<file path="src/rtl/flopr32_pkg.sv">
// Shared datapath constants for the MIPS register slices.
// DATA_WIDTH  : word width used by all datapath registers
// RESET_VALUE : value every datapath register takes on reset
package flopr32_pkg;

    localparam int unsigned DATA_WIDTH = 32;

    localparam logic [DATA_WIDTH-1:0] RESET_VALUE = DATA_WIDTH'(32'h0000_0000);

endpackage : flopr32_pkg

</file>
<file path="src/rtl/flopr_param.sv">
// Generic resettable D flip-flop bank.
// Ports:
//   clk_in : rising-edge clock
//   rst_in : asynchronous active-low reset, loads RESET_VALUE
//   d      : data captured on every rising clk_in edge
//   q      : registered copy of d
module flopr_param #(
    parameter int unsigned       WIDTH       = 32,
    parameter logic [WIDTH-1:0]  RESET_VALUE = '0
) (
    input  logic             clk_in,
    input  logic             rst_in,
    input  logic [WIDTH-1:0] d,
    output logic [WIDTH-1:0] q
);

    logic [WIDTH-1:0] q_q;

    // Reset has priority over a coincident rising edge.
    always_ff @(posedge clk_in or negedge rst_in) begin
        if (!rst_in) begin
            q_q <= RESET_VALUE;
        end else begin
            q_q <= d;
        end
    end

    assign q = q_q;

endmodule : flopr_param

</file>
<file path="src/rtl/flopr32.sv">
// 32-bit resettable datapath register; thin wrapper over flopr_param.
// Ports:
//   clk_in : rising-edge clock
//   rst_in : asynchronous active-low reset
//   d      : 32-bit data in
//   q      : 32-bit registered data out
module flopr32
    import flopr32_pkg::*;
#(
    parameter int unsigned       WIDTH       = DATA_WIDTH,
    parameter logic [WIDTH-1:0]  RESET_VALUE = flopr32_pkg::RESET_VALUE
) (
    input  logic             clk_in,
    input  logic             rst_in,
    input  logic [WIDTH-1:0] d,
    output logic [WIDTH-1:0] q
);

    flopr_param #(
        .WIDTH       (WIDTH),
        .RESET_VALUE (RESET_VALUE)
    ) u_reg (
        .clk_in (clk_in),
        .rst_in (rst_in),
        .d      (d),
        .q      (q)
    );

endmodule : flopr32

</file>
<file path="config.mk">
export PLATFORM = asap7
export DESIGN_NAME = flopr32
export DESIGN_NICKNAME = d
export VERILOG_FILES = /design/src/rtl/flopr32_pkg.sv /design/src/rtl/flopr_param.sv /design/src/rtl/flopr32.sv
export SDC_FILE = /design/constraint.sdc
export NUM_CORES = 1
export LEC_CHECK = 0
export BUFFER_PORTS_ARGS = -buffer_cell BUFx4_ASAP7_75t_R
export CAP_MARGIN = 20
export CORE_ASPECT_RATIO = 0.9
export CORE_MARGIN = 2
export CORE_UTILIZATION = 35
export CORNER = BC
export CTS_CLUSTER_DIAMETER = 40
export DETAILED_ROUTE_END_ITERATION = 8
export PLACE_DENSITY = 0.66
export SETUP_SLACK_MARGIN = 20.0
export SLEW_MARGIN = 20
export SYNTH_ARGS = -nofsm -noshare
export SYNTH_HDL_FRONTEND = slang
export SYNTH_SLANG_ARGS = --single-unit
</file>
<file path="constraint.sdc">
# times in ps, capacitances in fF
create_clock -name clk_in -period 105 [get_ports clk_in]
set_input_delay 15.75 -clock clk_in [delete_from_list [all_inputs] [get_ports clk_in]]
set_output_delay 15.75 -clock clk_in [all_outputs]
set_load 1 [all_outputs]
</file>
Yosys cells after proc, flatten, opt, wreduce, memory -nomap -nowiden

Cells that the tools add are included.
Widths: inputs -> output; s select.

Output and inout port bits: 32
Register bits after elaboration: 32
Bits of input ports: 34
Word-level logic and storage cells: 1

Longest topological paths before layout

Gate-level depths: netlist of the first run.

Depth in word-level cells: 0
Gate-level depth with buffers: 1
Mapped depth without buffers: 1

Worst setup path before layout of the first run

OpenSTA, ideal clock, no wires.

Path kind: register to output
Start point: register u_reg.q_q[0] (netlist: u_reg.q[0])
End point: output q[0]
Path buffers: 0
Data required time: 89.2 ps
Data arrival time: 47.9 ps
Setup slack: 41.3 ps
Stages on the path, launching flop included: 2
Path through: DFFASRHQNx1 -> INVx3

RTL lines:

| element                | line              | text |
|---|---|---|
| from (decl)            | flopr_param.sv:17 | `logic [WIDTH-1:0] q_q;` |
| from (signal assigned) | flopr_param.sv:22 | `q_q <= RESET_VALUE;` |
| from (signal assigned) | flopr_param.sv:24 | `q_q <= d;` |
| to (decl)              | flopr32.sv:16     | `output logic [WIDTH-1:0] q` |

No word-level cell between the ends.

Worst setup path after layout of the first run

Start point: register u_reg.q_q[11] (netlist: u_reg.q[11])
End point: output q[11]

No word-level cell between the ends.

==> out/metrics.csv, run 1 <==
stage;metric;value;unit
critical_path;CP delay by family, top;flip-flops;
finish;Area Growth Syn to Fin;111.9;%
logic_synthesis;register area share after synthesis;83.62;%
cts;root buf cell;BUFx2;
finish;#MultiIn Comb;0;
finish;share of layout cells above drive strength 1;72.77;%
critical_path;Setup Crit Path Kind;flip-flop to output port;
cts;CTS H-tree lvls;2;
run_status;status;complete, but fails checks;
finish;final net count;269;
routing;iteration count of the initial detailed-routing pass;3;
logic_synthesis;#FFs+latches synth;32;
cts;clock buffer depth;2;
finish;FF/Latch Area;12.13;um^2
min_path;Min-Delay Path Class;input pin to flip-flop;
sta;worst slew pin tran;53.95;ps
critical_path;critical path fanouts, max;1;
routing;post-route ant nets;0;
finish;Multi-input gate area;0;um^2
critical_path;Worst Setup End Kind;output port;
sta;Fin. Hold Viols;0;
power_and_ir_drop;Leak;15.50;nW
logic_synthesis;main area contributors after synthesis;DFFASRHQNx1 (84%), INVx3 (16%), TIEHIx1 (0.30%);
global_routing;largest net degree at the start of global routing;29;
routing;Routed WL;414;um
job;Max Cap Viol;0;
cts;TritonCTS clock tree;built;
sta;RSZ-0062 raised after global routing;yes;
placed_design;Post-Place Setup Slack;22.83;ps
power_and_ir_drop;Worst VDD drop;9.996;mV
sta;Rel. slew slack;83.14;%
routing;drt drc;0;
critical_path;Worst EP required;89;ps
critical_path;worst-path cell chain;INVx3 > BUFx6f;
routing;DR iter-0 viols;20;
global_routing;first-pass GRT wire length;636;um
logic_synthesis;Synth async-reset ratio;100.0;%
logic_synthesis;Synth Instances;65;
critical_path;CP Launch Point;u_reg.q[11];
die;core area;39.77;um^2
critical_path;worst endpoint data arrival time;104;ps
finish;Fill cells;183;
global_routing;GR peak layer;M3;
logic_synthesis;Post-Syn Area;14.51;um^2
power_and_ir_drop;total power;0.0008891;W
logic_synthesis;Netlist cell types;3;
logic_synthesis;largest area contributor in the netlist;DFFASRHQNx1;
global_routing;All-Layer GR Usage;4.856;%
sta;crit path time final;119.3;ps
die;num ports;66;
critical_path;CP bufs+invs;2;
run_status;violated checks;setup timing;
die;# rows;22;
power_and_ir_drop;total power per unit cell area;28930;nW/um^2
routing;via count;1186;
cts;CTS Sinks;32;
sta;Worst Setup Slack, final;-14.34;ps
cts;clock-pin slew on the worst setup and hold paths;20;ps
global_routing;vias in the first global route;1245;
placed_design;GPL Wtd Cong;0.5596;
placed_design;quantity of I/O buffers inserted on ports;65;
logic_synthesis;Top FF cell, synth;DFFASRHQNx1;
sta;fin crit share;113.7;%
die;Die ar.;109.0;um^2
routing;Avg WL per Cell;1.484;um
global_routing;GRT M2 Usage;7.782;%
cts;cts bufs inserted;5;
finish;n_diodes;0;
min_path;min-delay src;d[13];
sta;Pins Over Slew Limit;0;
routing;vias per inst;4.251;
die;die width;10.79;um
die;initial core utilization;36.47;%
logic_synthesis;Post-synth top cells;DFFASRHQNx1 (32), INVx3 (32), TIEHIx1 (1);
sta;FMAX;8379;MHz
logic_synthesis;synth warn;1;
critical_path;startpoint class of the critical path;flip-flop;
global_routing;grt ovf;0;
finish;Largest register FFs;32;
die;DIE HEIGHT;10.11;um
critical_path;Largest stage delay, worst path;48;ps
global_routing;M4 usage;4.014;%
placed_design;Final HPWL DP;289.7;um
global_routing;M3 Use GR;9.673;%
logic_synthesis;Avg Inst Size Synth;0.2232;um^2
critical_path;CP max-delay cell;DFFASRHQNx1;
logic_synthesis;share of the synthesized area in the top cell type;83.62;%
sta;Final setup viols;32;
path summary, 6_finish.rpt:
kind	cells past startpoint	slack [ps]	to
worst min-delay path	3	6	u_reg.q[13]
max in group asynchronous	4	57	u_reg.q[7]
worst max-delay path	2	-14	q[11]
min in group asynchronous	3	10	u_reg.q[2]
cells in the final DEF (no fill, tap or decap):
cell type    Yosys  routed
BUFx6f           0      32
BUFx2            0      73
TIEHIx1          1      32
BUFx4            0      33
DFFASRHQNx1     32      32
INVx3           32      32
BUFx12           0       1
per-layer routing:
metal / vias to the layer above / wire length, um
M7: - / 0
M6: 0 / 0
M5: 0 / 41
M4: 35 / 58
M3: 85 / 190
M2: 598 / 124
M1: 468 / -
area by class of cell:
class                   count  area share [%]
repair buffers            132           42.03
flip-flops and latches     32           39.47
inverters                  32           7.590
tie cells                  32           4.554
well taps                  44           4.175
clock buffers               7           2.182
stage by stage:
step                cell area, um^2  instances  setup TNS [ps]  utilization (%)  hold WS, ps
floorplan                     15.86         96               0                -       -1.154
global placement              23.78        205               0            59.79        22.02
detailed placement            23.78        205               0            59.79        22.07
CTS                           30.73        279          -453.3            77.27        4.400
global route                  30.73        279          -571.2            77.27        2.762
finish                        30.73        279          -419.9            77.27        5.615
tightest hold or removal path: stages:
cell	delay (ps)
BUFx2	10
BUFx4	17
BUFx2	13
what timing repair did:
action / in CTS / in global routing
hold buffers: 67 / 0
resized for setup: 64 / 0
pin swaps: 0 / 0
hold endpoints to repair: 64 / 0
setup buffers: 0 / 0
endpoints found under the setup margin: 32 / 32
cells by family after synthesis:
logic type | Yosys count | synth area share (%)
buf+inv | 32 | 16.08
flops | 32 | 83.62
other cells | 1 | 0.3015
report_power, final:
| group | internal [W] | total, W | switching, W |
|---|---|---|---|
| Sequential | 0.000383 | 0.000402 | 0.0000188 |
| Combinational | 0.000140 | 0.000206 | 0.0000656 |
| Clock | 0.000140 | 0.000282 | 0.000142 |
Note: power is estimated with default switching activity, not from simulation.
==> inputs of run 2 (changes only) <==
--- a/config.mk
+++ b/config.mk
@@ -5,7 +5,7 @@
 export SDC_FILE = /design/constraint.sdc
 export NUM_CORES = 1
 export LEC_CHECK = 0
-export BUFFER_PORTS_ARGS = -buffer_cell BUFx4_ASAP7_75t_R
+export BUFFER_PORTS_ARGS = -buffer_cell BUFx2_ASAP7_75t_R
 export CAP_MARGIN = 20
 export CORE_ASPECT_RATIO = 0.9
 export CORE_MARGIN = 2
==> run 2 against run 1 <==
The flow still finishes with violations (setup timing). Setup slack lost 2.2 ps. Routed wire length grew 10%. First-iteration DRC count shrank 95%. Clock power grew 9.6%. Via count grew 13%. Sequential power is essentially flat. Critical path type unchanged.
==> out/metrics.csv, run 2 (synthesis results as in run 1) <==
stage;metric;value;unit;change
run_status;status;complete, but fails checks;;unchanged
run_status;violated checks;setup timing;;unchanged
finish;final net count;299;;was 269
cts;cts bufs inserted;5;;unchanged
placed_design;placed cells;205;;unchanged
routing;Routed WL;457;um;was 414 um
global_routing;first-pass GRT wire length;719;um;was 636 um
cts;root buf cell;BUFx2;;unchanged
finish;n_diodes;0;;unchanged
power_and_ir_drop;Worst VDD drop;10.82;mV;was 9.996 mV
global_routing;largest net degree at the start of global routing;33;;was 29
global_routing;All-Layer GR Usage;5.449;%;was 4.856%
routing;post-route ant nets;0;;unchanged
sta;fin crit share;115.7;%;was 113.7%
sta;Rel. slew slack;68.17;%;was 83.14%
finish;post-route cell area;30.21;um^2;was 30.73 um^2
cts;clock buffer depth;2;;unchanged
sta;worst slew pin tran;101.9;ps;was 53.95 ps
finish;Finished Layout Cells;310;;was 279
finish;share of layout cells above drive strength 1;75.94;%;was 72.77%
die;die width;10.79;um;unchanged
finish;most frequent cells in the layout;BUFx2 (135), INVx3 (33), BUFx3 (32), DFFASRHQNx1 (32), TIEHIx1 (32);;was BUFx2 (73), BUFx4 (33)
cts;CTS Sinks;32;;unchanged
sta;Final setup viols;32;;unchanged
routing;DR iter-0 viols;1;;was 20
cts;number of post-CTS setup repair buffers;0;;unchanged
finish;FF/Latch Area;12.13;um^2;unchanged
critical_path;startpoint class of the critical path;flip-flop;;unchanged
die;DIE HEIGHT;10.11;um;unchanged
die;core area;39.77;um^2;unchanged
cts;TritonCTS clock tree;built;;unchanged
placed_design;quantity of I/O buffers inserted on ports;65;;unchanged
routing;M2 Wirelength;125;um;was 124 um
finish;commonest non-fill, non-tap cell in the layout;BUFx2;;unchanged
die;num ports;66;;unchanged
routing;vias per inst;4.342;;was 4.251
critical_path;Worst EP required;89;ps;about the same
finish;Multi-input gate area;0;um^2;unchanged
sta;RSZ-0062 raised after global routing;yes;;unchanged
global_routing;vias in the first global route;1488;;was 1245
routing;iteration count of the initial detailed-routing pass;2;;was 3
placed_design;GPL Wtd Cong;0.5581;;was 0.5596
cts;CTS H-tree lvls;2;;unchanged
critical_path;worst endpoint data arrival time;106;ps;was 104 ps
routing;drt drc;0;;unchanged
routing;WL M4;63;um;was 58 um
sta;Pins Over Slew Limit;0;;unchanged
finish;#MultiIn Comb;0;;unchanged
placed_design;DP Area;21.88;um^2;was 23.78 um^2
critical_path;critical path fanouts, max;1;;unchanged
power_and_ir_drop;Leak;13.72;nW;was 15.50 nW
routing;via count;1346;;was 1186
sta;FMAX;8230;MHz;was 8379 MHz
power_and_ir_drop;total power per unit cell area;29660;nW/um^2;was 28930 nW/um^2
critical_path;Setup Crit Path Kind;flip-flop to output port;;unchanged
sta;Worst Setup Slack, final;-16.51;ps;was -14.34 ps
die;# rows;22;;unchanged
min_path;Min-Delay Path Class;input pin to async pin;;was input pin to flip-flop
die;Die ar.;109.0;um^2;unchanged
sta;Fin. Hold Viols;0;;unchanged
placed_design;Final HPWL DP;277.1;um;was 289.7 um
routing;Avg WL per Cell;1.474;um;was 1.484 um
global_routing;grt ovf;0;;unchanged
finish;Largest register FFs;32;;unchanged
routing;M3 Routed Length;224;um;was 190 um
sta;crit path time final;121.5;ps;was 119.3 ps
finish;Fill cells;188;;was 183
finish;Area Growth Syn to Fin;108.2;%;was 111.9%
critical_path;Worst Setup End Kind;output port;;unchanged
die;initial core utilization;36.47;%;unchanged
cts;clock-pin slew on the worst setup and hold paths;23;ps;was 20 ps
job;Max Cap Viol;0;;unchanged
[run 2: layer usage]
metal  global-route usage [%]  part of all wire, %
M7                          0                    0
M6                          0                    0
M5                      3.014                  9.4
M4                      3.597                   14
M3                      11.71                   49
M2                      8.399                   27
[run 2: critical path, stage by stage, from the launching register on]
cell,delay (ps)
DFFASRHQNx1,49
INVx3,7
BUFx3,12
[run 2: final cells by class]
class | instances | share of cell area, %
Tap cell | 44 | 4.247
Clock inverter | 1 | 0.2413
Sequential cell | 32 | 40.15
Timing Repair Buffer | 162 | 40.64
Clock buffer | 7 | 2.365
Tie cell | 32 | 4.633
Inverter | 32 | 7.722
[run 2: path summary, 6_finish.rpt]
| kind | from | to | slack [ps] |
|---|---|---|---|
| worst max-delay path | u_reg.q[23] | q[23] | -17 |
| worst min-delay path | rst_in | u_reg.q[7] | 1 |
| max in group asynchronous | rst_in | u_reg.q[29] | 78 |
| min in group clk_in | d[0] | u_reg.q[0] | 11 |
[run 2: power by group]
group	switching (W)	total [W]	internal, W
clock	0.000155	0.000309	0.000154
combinational	0.0000672	0.000185	0.000118
sequential	0.0000188	0.000402	0.000383
total	0.000241	0.000896	0.000655
[run 2: per-stage QoR]
step	util [%]	worst slack, ps	setup TNS [ps]	hold slack (ps)	total power, W
5_1_grt	75.95	-20.69	-589.3	3.049	0.0009234
6_report	75.95	-16.51	-454.1	1.163	0.0008960
2_1_floorplan	-	41.34	0	-1.154	0.0004386
4_1_cts	75.95	-15.50	-467.0	4.161	0.0008947
3_3_place_gp	55.02	27.22	0	16.81	0.0005047
3_5_place_dp	55.02	27.09	0	16.89	0.0005058
[run 2: what timing repair did]
action | CTS | global route
setup endpoints to repair | 32 | 32
resized for setup | 32 | 0
hold endpoints to repair | 64 | 0
hold buffers | 97 | 0
